[src/rtl/lagd_ising_ctrl_pkg.sv]
// Shared definitions for the Ising-core run controller.
// Holds the register map (word indices decoded from address bits [4:2]),
// CTRL/STATUS bit positions, the sticky-flag layout, the run FSM state
// type and the register-interface field widths.
package lagd_ising_ctrl_pkg;

  // Register-interface field widths.
  localparam int RegDataWidth = 32;
  localparam int RegStrbWidth = 4;
  localparam int RegIdxWidth  = 3;

  // Register word indices; byte offset = index * 4.
  localparam logic [RegIdxWidth-1:0] IdxCtrl    = 3'd0;  // 0x00
  localparam logic [RegIdxWidth-1:0] IdxStatus  = 3'd1;  // 0x04
  localparam logic [RegIdxWidth-1:0] IdxNumIter = 3'd2;  // 0x08
  localparam logic [RegIdxWidth-1:0] IdxIterCnt = 3'd3;  // 0x0C
  localparam logic [RegIdxWidth-1:0] IdxTimeout = 3'd4;  // 0x10

  // CTRL bits.
  localparam int CtrlStartBit = 0;
  localparam int CtrlAbortBit = 1;
  localparam int CtrlIrqEnBit = 2;

  // STATUS bits.
  localparam int StatBusyBit    = 0;
  localparam int StatDoneBit    = 1;
  localparam int StatAbortedBit = 2;
  localparam int StatTimeoutBit = 3;

  // Sticky flags are kept as a 3-bit vector; STATUS = {flags, busy}, so
  // flag index i lands on STATUS bit i+1.
  localparam int NumFlags    = 3;
  localparam int FlagDone    = 0;
  localparam int FlagAborted = 1;
  localparam int FlagTimeout = 2;

  typedef enum logic [1:0] {
    StIdle   = 2'd0,
    StLaunch = 2'd1,
    StWait   = 2'd2
  } state_e;

endpackage

[src/rtl/lagd_ising_ctrl_regfile.sv]
// Control/status register file of the run controller.
// Ports:
//   clk_i, rst_i         clock, synchronous active-high reset
//   reg_*                host register-interface request/response
//   busy_i               run FSM is not idle
//   iter_cnt_i           completed-iteration count (read-only view)
//   flag_set_i/clr_i     sticky-flag set/clear requests from the FSM
//   start_o, abort_o     one-cycle CTRL.START / CTRL.ABORT strobes
//   num_iter_o, timeout_o  configuration values
//   irq_o                registered level interrupt
//
// Handshake: a request is accepted in the first cycle reg_valid_i is seen
// while no response is pending (cycle N). Read data and error are captured
// from the state in cycle N and presented with reg_ready_o in N+1; the
// request is latched in N and its write side effects commit at the edge
// ending N+1. reg_ready_o never stays high two cycles, because the host
// still holds valid during the response cycle and that cycle is not
// eligible for acceptance.
module lagd_ising_ctrl_regfile
  import lagd_ising_ctrl_pkg::*;
#(
  parameter int AddrWidth    = 8,
  parameter int IterWidth    = 16,
  parameter int TimeoutWidth = 16
) (
  input  logic                    clk_i,
  input  logic                    rst_i,
  input  logic                    reg_valid_i,
  input  logic                    reg_write_i,
  input  logic [AddrWidth-1:0]    reg_addr_i,
  input  logic [RegDataWidth-1:0] reg_wdata_i,
  input  logic [RegStrbWidth-1:0] reg_wstrb_i,
  output logic                    reg_ready_o,
  output logic [RegDataWidth-1:0] reg_rdata_o,
  output logic                    reg_error_o,
  input  logic                    busy_i,
  input  logic [IterWidth-1:0]    iter_cnt_i,
  input  logic [NumFlags-1:0]     flag_set_i,
  input  logic [NumFlags-1:0]     flag_clr_i,
  output logic                    start_o,
  output logic                    abort_o,
  output logic [IterWidth-1:0]    num_iter_o,
  output logic [TimeoutWidth-1:0] timeout_o,
  output logic                    irq_o
);

  logic                    ready_q;
  logic [RegDataWidth-1:0] rdata_q, rdata_d;
  logic                    error_q, error_d;
  logic                    wr_q;
  logic [RegIdxWidth-1:0]  idx_q;
  logic [RegDataWidth-1:0] wdata_q;
  logic [RegStrbWidth-1:0] wstrb_q;

  logic                    irq_en_q, irq_en_d;
  logic [NumFlags-1:0]     flags_q, flags_d;
  logic [IterWidth-1:0]    num_iter_q, num_iter_d;
  logic [TimeoutWidth-1:0] timeout_q, timeout_d;
  logic                    irq_q;

  logic                   accept;
  logic                   commit;
  logic [RegIdxWidth-1:0] idx;

  assign accept = reg_valid_i & ~ready_q;
  assign idx    = reg_addr_i[4:2];
  // A write that was flagged as an error has no side effect.
  assign commit = ready_q & wr_q & ~error_q;

  // Address bits outside [4:2] and wide write fields are not decoded.
  logic unused_bits;
  assign unused_bits = ^{reg_addr_i[AddrWidth-1:5], reg_addr_i[1:0], wdata_q, wstrb_q};

  // Response captured in the acceptance cycle.
  always_comb begin
    rdata_d = '0;
    error_d = 1'b0;
    case (idx)
      IdxCtrl:    rdata_d[CtrlIrqEnBit] = irq_en_q;
      IdxStatus:  rdata_d[StatTimeoutBit:StatBusyBit] = {flags_q, busy_i};
      IdxNumIter: rdata_d[IterWidth-1:0] = num_iter_q;
      IdxIterCnt: rdata_d[IterWidth-1:0] = iter_cnt_i;
      IdxTimeout: rdata_d[TimeoutWidth-1:0] = timeout_q;
      default:    error_d = 1'b1;
    endcase
    if (reg_write_i) begin
      rdata_d = '0;
      // Configuration is frozen while a run is in progress.
      if (busy_i && (idx == IdxNumIter || idx == IdxTimeout)) error_d = 1'b1;
    end
  end

  assign start_o = commit && (idx_q == IdxCtrl) && wstrb_q[0] && wdata_q[CtrlStartBit];
  assign abort_o = commit && (idx_q == IdxCtrl) && wstrb_q[0] && wdata_q[CtrlAbortBit];

  always_comb begin
    irq_en_d   = irq_en_q;
    num_iter_d = num_iter_q;
    timeout_d  = timeout_q;
    flags_d    = flags_q & ~flag_clr_i;
    if (commit) begin
      case (idx_q)
        IdxCtrl: if (wstrb_q[0]) irq_en_d = wdata_q[CtrlIrqEnBit];
        IdxStatus: if (wstrb_q[0]) flags_d = flags_d & ~wdata_q[StatTimeoutBit:StatDoneBit];
        IdxNumIter: begin
          for (int b = 0; b < IterWidth; b++) begin
            if (wstrb_q[b/8]) num_iter_d[b] = wdata_q[b];
          end
        end
        IdxTimeout: begin
          for (int b = 0; b < TimeoutWidth; b++) begin
            if (wstrb_q[b/8]) timeout_d[b] = wdata_q[b];
          end
        end
        default: ;
      endcase
    end
    // A hardware set in the same cycle as a host W1C wins.
    flags_d = flags_d | flag_set_i;
  end

  always_ff @(posedge clk_i) begin
    if (rst_i) begin
      ready_q    <= 1'b0;
      rdata_q    <= '0;
      error_q    <= 1'b0;
      wr_q       <= 1'b0;
      idx_q      <= '0;
      wdata_q    <= '0;
      wstrb_q    <= '0;
      irq_en_q   <= 1'b0;
      flags_q    <= '0;
      num_iter_q <= '0;
      timeout_q  <= '0;
      irq_q      <= 1'b0;
    end else begin
      ready_q <= accept;
      if (accept) begin
        rdata_q <= rdata_d;
        error_q <= error_d;
        wr_q    <= reg_write_i;
        idx_q   <= idx;
        wdata_q <= reg_wdata_i;
        wstrb_q <= reg_wstrb_i;
      end
      irq_en_q   <= irq_en_d;
      flags_q    <= flags_d;
      num_iter_q <= num_iter_d;
      timeout_q  <= timeout_d;
      irq_q      <= irq_en_q & (|flags_q);
    end
  end

  assign reg_ready_o = ready_q;
  assign reg_rdata_o = ready_q ? rdata_q : '0;
  assign reg_error_o = ready_q & error_q;
  assign num_iter_o  = num_iter_q;
  assign timeout_o   = timeout_q;
  assign irq_o       = irq_q;

endmodule

[src/rtl/lagd_ising_ctrl.sv]
// Per-core annealing run controller.
// Ports:
//   clk_i, rst_i        clock, synchronous active-high reset
//   reg_*               host register interface (see regfile)
//   core_start_o        one-cycle launch pulse per iteration
//   core_abort_o        one-cycle abort pulse on host abort or watchdog
//   core_iter_done_i    one-cycle iteration-complete pulse from the core
//   irq_o               level interrupt on done/abort/timeout
// Sequences IDLE -> LAUNCH -> WAIT -> (LAUNCH | IDLE), counting completed
// iterations and timing each WAIT with a watchdog.
module lagd_ising_ctrl
  import lagd_ising_ctrl_pkg::*;
#(
  parameter int AddrWidth    = 8,
  parameter int IterWidth    = 16,
  parameter int TimeoutWidth = 16
) (
  input  logic                    clk_i,
  input  logic                    rst_i,
  input  logic                    reg_valid_i,
  input  logic                    reg_write_i,
  input  logic [AddrWidth-1:0]    reg_addr_i,
  input  logic [RegDataWidth-1:0] reg_wdata_i,
  input  logic [RegStrbWidth-1:0] reg_wstrb_i,
  output logic                    reg_ready_o,
  output logic [RegDataWidth-1:0] reg_rdata_o,
  output logic                    reg_error_o,
  output logic                    core_start_o,
  output logic                    core_abort_o,
  input  logic                    core_iter_done_i,
  output logic                    irq_o
);

  state_e                  state_q, state_d;
  logic [IterWidth-1:0]    iter_cnt_q, iter_cnt_d;
  logic [TimeoutWidth-1:0] wd_q, wd_d;
  logic                    abort_q, abort_d;

  logic [NumFlags-1:0]     flag_set, flag_clr;
  logic                    start_req, abort_req, busy;
  logic [IterWidth-1:0]    num_iter;
  logic [TimeoutWidth-1:0] timeout;

  lagd_ising_ctrl_regfile #(
    .AddrWidth   (AddrWidth),
    .IterWidth   (IterWidth),
    .TimeoutWidth(TimeoutWidth)
  ) u_regfile (
    .clk_i      (clk_i),
    .rst_i      (rst_i),
    .reg_valid_i(reg_valid_i),
    .reg_write_i(reg_write_i),
    .reg_addr_i (reg_addr_i),
    .reg_wdata_i(reg_wdata_i),
    .reg_wstrb_i(reg_wstrb_i),
    .reg_ready_o(reg_ready_o),
    .reg_rdata_o(reg_rdata_o),
    .reg_error_o(reg_error_o),
    .busy_i     (busy),
    .iter_cnt_i (iter_cnt_q),
    .flag_set_i (flag_set),
    .flag_clr_i (flag_clr),
    .start_o    (start_req),
    .abort_o    (abort_req),
    .num_iter_o (num_iter),
    .timeout_o  (timeout),
    .irq_o      (irq_o)
  );

  // Saturating increments: ITER_CNT never wraps, and a stuck watchdog
  // with TIMEOUT=0 simply parks at its maximum.
  logic [IterWidth-1:0]    cnt_inc;
  logic [TimeoutWidth-1:0] wd_inc;
  logic                    wd_expire;

  assign cnt_inc = (&iter_cnt_q) ? iter_cnt_q : iter_cnt_q + 1'b1;
  assign wd_inc  = (&wd_q) ? wd_q : wd_q + 1'b1;
  // Expiry is decided in the last quiet WAIT cycle so the abort pulse
  // (registered) lands exactly TIMEOUT cycles after entering WAIT.
  assign wd_expire = (timeout != '0) &&
                     (({1'b0, wd_q} + {{TimeoutWidth{1'b0}}, 1'b1}) == {1'b0, timeout});

  // State register.
  always_ff @(posedge clk_i) begin
    if (rst_i) begin
      state_q    <= StIdle;
      iter_cnt_q <= '0;
      wd_q       <= '0;
      abort_q    <= 1'b0;
    end else begin
      state_q    <= state_d;
      iter_cnt_q <= iter_cnt_d;
      wd_q       <= wd_d;
      abort_q    <= abort_d;
    end
  end

  // Next-state logic.
  always_comb begin
    state_d    = state_q;
    iter_cnt_d = iter_cnt_q;
    wd_d       = wd_q;
    abort_d    = 1'b0;
    flag_set   = '0;
    flag_clr   = '0;
    case (state_q)
      StIdle: begin
        if (start_req) begin
          iter_cnt_d = '0;
          if (num_iter != '0) begin
            flag_clr = '1;
            state_d  = StLaunch;
          end else begin
            flag_set[FlagDone] = 1'b1;
          end
        end
      end
      StLaunch: begin
        wd_d    = '0;
        state_d = StWait;
        if (abort_req) begin
          state_d               = StIdle;
          flag_set[FlagAborted] = 1'b1;
          abort_d               = 1'b1;
        end
      end
      StWait: begin
        if (core_iter_done_i) begin
          // A done pulse beats a simultaneous watchdog expiry.
          iter_cnt_d = cnt_inc;
          if (cnt_inc == num_iter) begin
            state_d            = StIdle;
            flag_set[FlagDone] = 1'b1;
          end else begin
            state_d = StLaunch;
          end
        end else if (wd_expire) begin
          state_d               = StIdle;
          flag_set[FlagTimeout] = 1'b1;
          abort_d               = 1'b1;
        end else begin
          wd_d = wd_inc;
        end
        // Host abort wins over completion; the count above still stands.
        if (abort_req) begin
          state_d  = StIdle;
          flag_set = '0;
          flag_set[FlagAborted] = 1'b1;
          abort_d  = 1'b1;
        end
      end
      default: state_d = StIdle;
    endcase
  end

  // Outputs.
  always_comb begin
    core_start_o = (state_q == StLaunch);
    busy         = (state_q != StIdle);
    core_abort_o = abort_q;
  end

endmodule

[config.mk]
export PLATFORM = ihp-sg13g2
export DESIGN_NAME = lagd_ising_ctrl
export DESIGN_NICKNAME = d
export VERILOG_FILES = /design/src/rtl/lagd_ising_ctrl_pkg.sv /design/src/rtl/lagd_ising_ctrl_regfile.sv /design/src/rtl/lagd_ising_ctrl.sv
export SDC_FILE = /design/constraint.sdc
export NUM_CORES = 1
export LEC_CHECK = 0
export ABC_AREA = 1
export BUFFER_PORTS_ARGS = -buffer_cell sg13g2_buf_2
export CAP_MARGIN = 20
export CORE_ASPECT_RATIO = 1.5
export CORE_MARGIN = 24
export CORE_UTILIZATION = 30
export DETAILED_ROUTE_END_ITERATION = 10
export GPL_TIMING_DRIVEN = 0
export PLACE_DENSITY = 0.45
export SLEW_MARGIN = 20
export SYNTH_ARGS = -nofsm -noshare
export SYNTH_HDL_FRONTEND = slang
export SYNTH_SLANG_ARGS = --single-unit
[constraint.sdc]
create_clock -name clk_i -period 2.6 [get_ports clk_i]
set_clock_uncertainty 0.05 [all_clocks]
set_input_delay 0.26 -clock clk_i [delete_from_list [all_inputs] [get_ports clk_i]]
set_output_delay 0.26 -clock clk_i [all_outputs]
set_load 0.01 [all_outputs]
==> flow_summary.toml, run 1 <==
[drt]
first_iter_violations = 234
ant_nets = 0
drc_errors = 0
wl_metal2_mm = 17.8
via_per_inst = 5.47
wl_mm = 30.5
route.metal4.wl_um = 784
dr_total_vias = 6097
wl_per_cell_um = 27.4
top_layer = "Metal4"
wl_metal3_mm = 11.9
dr.pass1.iters = 4

[sta]
period_share_pct = 91.6
min_period_ns = 2.38
slew_headroom_pct = 79.0
tns_ns = 0
hold_viol_final = 0
drv_fanout = 1
slew_viol_final = 0
setup_viol = 0
tightest_slew_ns = 0.528
fmax_ghz = 0.420

[global_route]
grt_pass1_wl_mm = 44.9
grt_pass1_vias = 6072
track_usage_pct = 6.73
grt.overflow.total = 0
grt_max_degree = 17
grt_antenna_before_repair = 0

[placed_design]
io_buffers = 45
gp_congestion = 0.478
place_area_mm2 = 0.0134
place_hpwl_mm = 25.5

[hold_path]
hold_class = "input pin to register"
hp-start = "reg_wdata_i[14]"
holdPathEnd = "u_regfile.wdata_q[14]"
whs_path_depth = 3

[clock_network]
hold_buffers = 0
numCtsBuffers = 17
clk_path_buf_depth = 2
root_buffer = "buf_8"
clkTransAtPathRegs_ns = 0.03
clk_latency_ns = 0.30
htreeDepth = 4
tritoncts = "done"
clock-sinks = 112

[synth]
netlist_top_cells_area = "dfrbpq_1, nand2_1, a21oi_1"
synthSimpleGateAreaFrac_pct = 25.6
synth_largest_type_area_fraction_pct = 46.3
synthXorXnorAreaFrac_pct = 3.79
ys_ff_latch = 112
synth_cell_type_count = 29
yosysWarnings = 1
synth_top_area_cell = "dfrbpq_1"
synth_area_per_cell_um2 = 13.6
synth_comb_area_leader = "simple AND/OR/NAND/NOR gates"
muxShareOfSynthArea_pct = 0
synth-compound-area-share_pct = 14.9
synthCells = 874
seq_area_frac_synth_pct = 46.3
synth_area_mm2 = 0.0119

[floorplanning]
ios = 86
initial_core_util_pct = 30.7
fp.dieW_um = 210
fp.dieH_um = 292
fp.coreArea_mm2 = 0.0386
dieArea_mm2 = 0.0613
nWellTaps = 0
num_rows = 63

[finish]
layout_common_cells = "nand2_1, tiehi, inv_1, dfrbpq_1"
diodes = 0
syn2layout_area_growth_pct = 21.3
final_nets = 1166
fillers = 2640
final_common_cell = "nand2_1"
drive_gt1_share_pct = 10.5
design_area_mm2 = 0.0144

[critical_path]
r2r_slack_ns = 0.22
cp_data_arrival_time_ns = 2.51
cp_max_fo = 8
cp-start-kind = "register"
worstPathRequired_ns = 2.72
rr_worst_depth = 19
endpoint_kind = "register"
timing.rr.start = "wd_q[0]"
crit_type = "register to register"
r2r-end = "wd_q[15]"

[power_and_ir_drop]
power.density_mw_per_mm2 = 276
p_leak_nw = 1550
peakVddDrop_mv = 3.86

[status]
violations = "max-fanout violations"
outcome = "finished with violations"

[run]
drv_cap = 0
## metal layers
layer	GRT usage [%]	up-vias
Metal5	0	-
Metal1	-	3267
Metal4	0	0
Metal2	18.7	2721
Metal3	9.26	109
## repair_timing
action                     CTS  global route
setup buffers               10             8
gates resized for setup      3             9
pin swaps                    6             8
setup endpoints to repair   15            15
## stage by stage
step / power, mW / instances / setup WS (ns) / hold slack [ns] / util [%]
floorplan: 2.48 / 1000 / 0.578 / 0.216 / -
global placement: 2.54 / 1045 / -0.0124 / 0.231 / 34.1
detailed placement: 2.56 / 1080 / -0.240 / 0.232 / 34.8
CTS: 4.01 / 1107 / 0.0182 / 0.0873 / 37.0
global route: 4.09 / 1115 / -0.0418 / 0.0835 / 37.2
finish: 3.97 / 1115 / 0.217 / 0.108 / 37.2
## worst max path at each step
stage	endpoint	start	slack [ns]
after floorplan	wd_q[10]	wd_q[1]	0.58
after global placement	u_regfile.flags_q[0]	iter_cnt_q[0]	-0.01
after detailed placement	wd_q[13]	wd_q[0]	-0.24
after CTS	u_regfile.flags_q[0]	iter_cnt_q[0]	0.02
after global routing	u_regfile.flags_q[0]	iter_cnt_q[2]	-0.04
final	wd_q[15]	wd_q[0]	0.22
## registers in the layout (all words and copies together) (netlist names)
signal and cells:
state_q 2, u_regfile.reg_ready_o 1, u_regfile.wr_q 1, u_regfile.idx_q 3, u_regfile.irq_en_q 1, core_abort_o 1
u_regfile.rdata_q 16, u_regfile.wdata_q 16, u_regfile.irq_o 1, u_regfile.error_q 1, u_regfile.num_iter_o 16, wd_q 16
u_regfile.flags_q 3, iter_cnt_q 16, u_regfile.wstrb_q 2, u_regfile.timeout_o 16
## cell usage after synthesis
cell	count
nor3_2	7
nor3_1	9
nor2_1	48
a221oi_1	2
nand2_2	14
inv_1	111
nand3_1	51
nor2b_2	1
tielo	1
nor2b_1	2
a21oi_2	10
buf_2	3
dfrbpq_1	112
a22oi_1	16
xnor2_1	30
tiehi	1
buf_8	3
buf_4	2
nand4_1	14
o21ai_1	61
a21oi_1	94
and3_1	1
buf_1	52
nand2_1	214
xor2_1	1
nand2b_1	7
and2_1	1
a21o_1	1
nor4_1	5
## cell type report
class | count | area (µm²) | area share (%)
flip-flops and latches | 112 | 5490 | 38.2
multi-input cells | 589 | 5260 | 36.6
tie cells | 128 | 929 | 6.46
repair buffers | 98 | 840 | 5.84
clock buffers | 17 | 749 | 5.21
inverters | 111 | 604 | 4.20
plain buffers | 60 | 510 | 3.54
## power breakdown
group	total (mW)	switching [mW]	internal, mW
logic	0.156	0.116	0.0404
registers	2.38	0.0174	2.36
clock network	1.44	0.513	0.922
total	3.97	0.647	3.33
## cell families after synthesis
group	after synthesis
AND/OR/NAND/NOR	374
XOR/XNOR	31
other	2
buffers and inverters	171
AO/OA/AOI/OAI	184
flip-flops	112
## critical path, stage by stage (launching register included)
cell and delay, ns:
dfrbpq_1 0.19, buf_8 0.09, nand3_1 0.06, buf_1 0.12
nor3_2 0.11, nand4_1 0.12, buf_4 0.11, nor3_2 0.13
nand4_1 0.13, buf_2 0.13, xnor2_1 0.12, xnor2_1 0.11
nor2_1 0.10, nand3_1 0.10, buf_4 0.13, a21oi_2 0.09
buf_8 0.10, buf_4 0.13, nand2_2 0.06, a21oi_2 0.06
No activity file was read; power rests on OpenSTA's default activity.
==> inputs of run 2 (changes only) <==
--- a/config.mk
+++ b/config.mk
@@ -13,7 +13,7 @@
 export CORE_UTILIZATION = 30
 export DETAILED_ROUTE_END_ITERATION = 10
 export GPL_TIMING_DRIVEN = 0
-export PLACE_DENSITY = 0.45
+export PLACE_DENSITY = 0.57
 export SLEW_MARGIN = 20
 export SYNTH_ARGS = -nofsm -noshare
 export SYNTH_HDL_FRONTEND = slang
==> run 2 against run 1 <==
Against the previous run:
- the flow still finishes with violations (max-fanout violations)
- via count rose by 3.4%
- sequential share of layout area rose by 0.063 points
- sequential power barely moved
- hold slack improved by 0.0067 ns
- count of clock-buffer cells in the layout did not move
- power fell by 0.38%
- maximum frequency fell by 2.0%
- highest routed layer unchanged
==> flow_summary.toml, run 2 (synthesis results as in run 1) <==
[critical_path]
slowest_delay_ns = 0.22
cpMostUsedCell = "buf_2"
path_delay_family = "simple AND/OR/NAND/NOR gates"
cp_max_fo = 8
endpoint_kind = "register"
cp_num_buf_inv = 6
crit_type = "register to register"
cp_data_arrival_time_ns = 2.55
cp-start-kind = "register"
critPathSlowestCell = "nand4_1"
path_cells = "buf_8, nand3_1, buf_2, nor3_2, nand4_1, nor3_2, nand4_1, buf_4, xnor2_1, xnor2_1, nor2_2, nand3_1, buf_4, nand2_1, nand2b_1, buf_2, buf_2, nand2_1, a21oi_2"
worstPathRequired_ns = 2.72

[power_and_ir_drop]
p_leak_nw = 1560
power.density_mw_per_mm2 = 276
peakVddDrop_mv = 3.95

[finish]
final_common_cell = "nand2_1"
finalNonFillerCells = 1113
final_nets = 1164
layout_common_cells = "nand2_1, tiehi, inv_1, dfrbpq_1"
diodes = 0
syn2layout_area_growth_pct = 21.1
drive_gt1_share_pct = 10.5

[drt]
wl_mm = 29.5
wl_per_cell_um = 26.5
drc_errors = 0
first_iter_violations = 365
dr_total_vias = 6307
ant_nets = 0
via_per_inst = 5.67
dr.pass1.iters = 4

[sta]
min_period_ns = 2.43
fmax_ghz = 0.411
slew_headroom_pct = 83.6
period_share_pct = 93.5
tightest_slew_ns = 0.410
whs_ns = 0.115
hold_viol_final = 0
slew_viol_final = 0
setup_viol = 0
drv_fanout = 1

[run]
drv_cap = 0

[clock_network]
tritoncts = "done"
clkTransAtPathRegs_ns = 0.03
root_buffer = "buf_8"
htreeDepth = 4
clk_path_buf_depth = 2
clk_latency_ns = 0.30
numCtsBuffers = 17
clock-sinks = 112
hold_buffers = 0

[global_route]
grt.overflow.total = 0
grt_pass1_vias = 6010
track_usage_pct = 6.41
grt_max_degree = 17
grt_pass1_wl_mm = 43.3
grt_antenna_before_repair = 0

[status]
outcome = "finished with violations"
violations = "max-fanout violations"

[placed_design]
place_hpwl_mm = 24.6
io_buffers = 45
dpl.cell_count = 1080
gp_congestion = 0.487

[floorplanning]
num_rows = 63
fp.dieH_um = 292
fp.dieW_um = 210
ios = 86
initial_core_util_pct = 30.7
fp.coreArea_mm2 = 0.0386
nWellTaps = 0
dieArea_mm2 = 0.0613

[hold_path]
hold_class = "input pin to register"
run 2: changes by cell type in the layout (fill, tap and decap cells not counted):
cell and change:
buf_4 -2, inv_1 -1, nand2_1 -1, inv_2 +1
nand2_2 +1
run 2: path summary, 6_finish.rpt:
path,startpoint,endpoint,slack (ns),cells after the start
max reg2reg,wd_q[0],wd_q[15],0.17,19
max,wd_q[0],wd_q[15],0.17,19
min,reg_wdata_i[8],u_regfile.wdata_q[8],0.12,3
min reg2reg,u_regfile.wstrb_q[0],u_regfile.wstrb_q[0],0.24,2
run 2: power breakdown:
| part | switching [mW] | internal (mW) |
|---|---|---|
| registers | 0.0177 | 2.36 |
| logic | 0.116 | 0.0403 |
| clock network | 0.497 | 0.921 |
run 2: stage by stage:
stage	setup TNS (ns)	power (mW)	area, µm²	util, %	setup slack (ns)
2_1_floorplan	0	2.48	12800	-	0.578
3_3_place_gp	0	2.54	13200	34.1	0.0976
3_5_place_dp	-1.09	2.56	13400	34.8	-0.138
4_1_cts	0	3.99	14200	36.8	0.0160
5_1_grt	-0.0180	4.08	14400	37.2	-0.0160
6_report	0	3.96	14400	37.2	0.168
run 2: final cells by class:
cell class / count / area (µm²)
fillers: 2561 / 24300
flip-flops and latches: 112 / 5490
multi-input cells: 589 / 5270
tie cells: 128 / 929
repair buffers: 96 / 815
clock buffers: 17 / 749
inverters: 111 / 606
plain buffers: 60 / 506
run 2: repair_timing:
item | 4_1_cts | 5_1_grt
setup buffers | 4 | 12
setup endpoints to repair | 12 | 16
pin swaps | 4 | 11
resized for setup | 1 | 12
run 2: worst min-delay path, cell delays in order:
cell and delay [ns]:
buf_2 0.06, o21ai_1 0.08, a21oi_1 0.03
run 2: routing by layer:
layer / vias to the layer above / global-route usage [%] / wire length [µm]
Metal3: 224 / 8.08 / 10700
Metal2: 2823 / 18.6 / 16900
Metal4: 0 / 0.206 / 1890
Metal1: 3260 / - / -
Metal5: - / 0 / 0
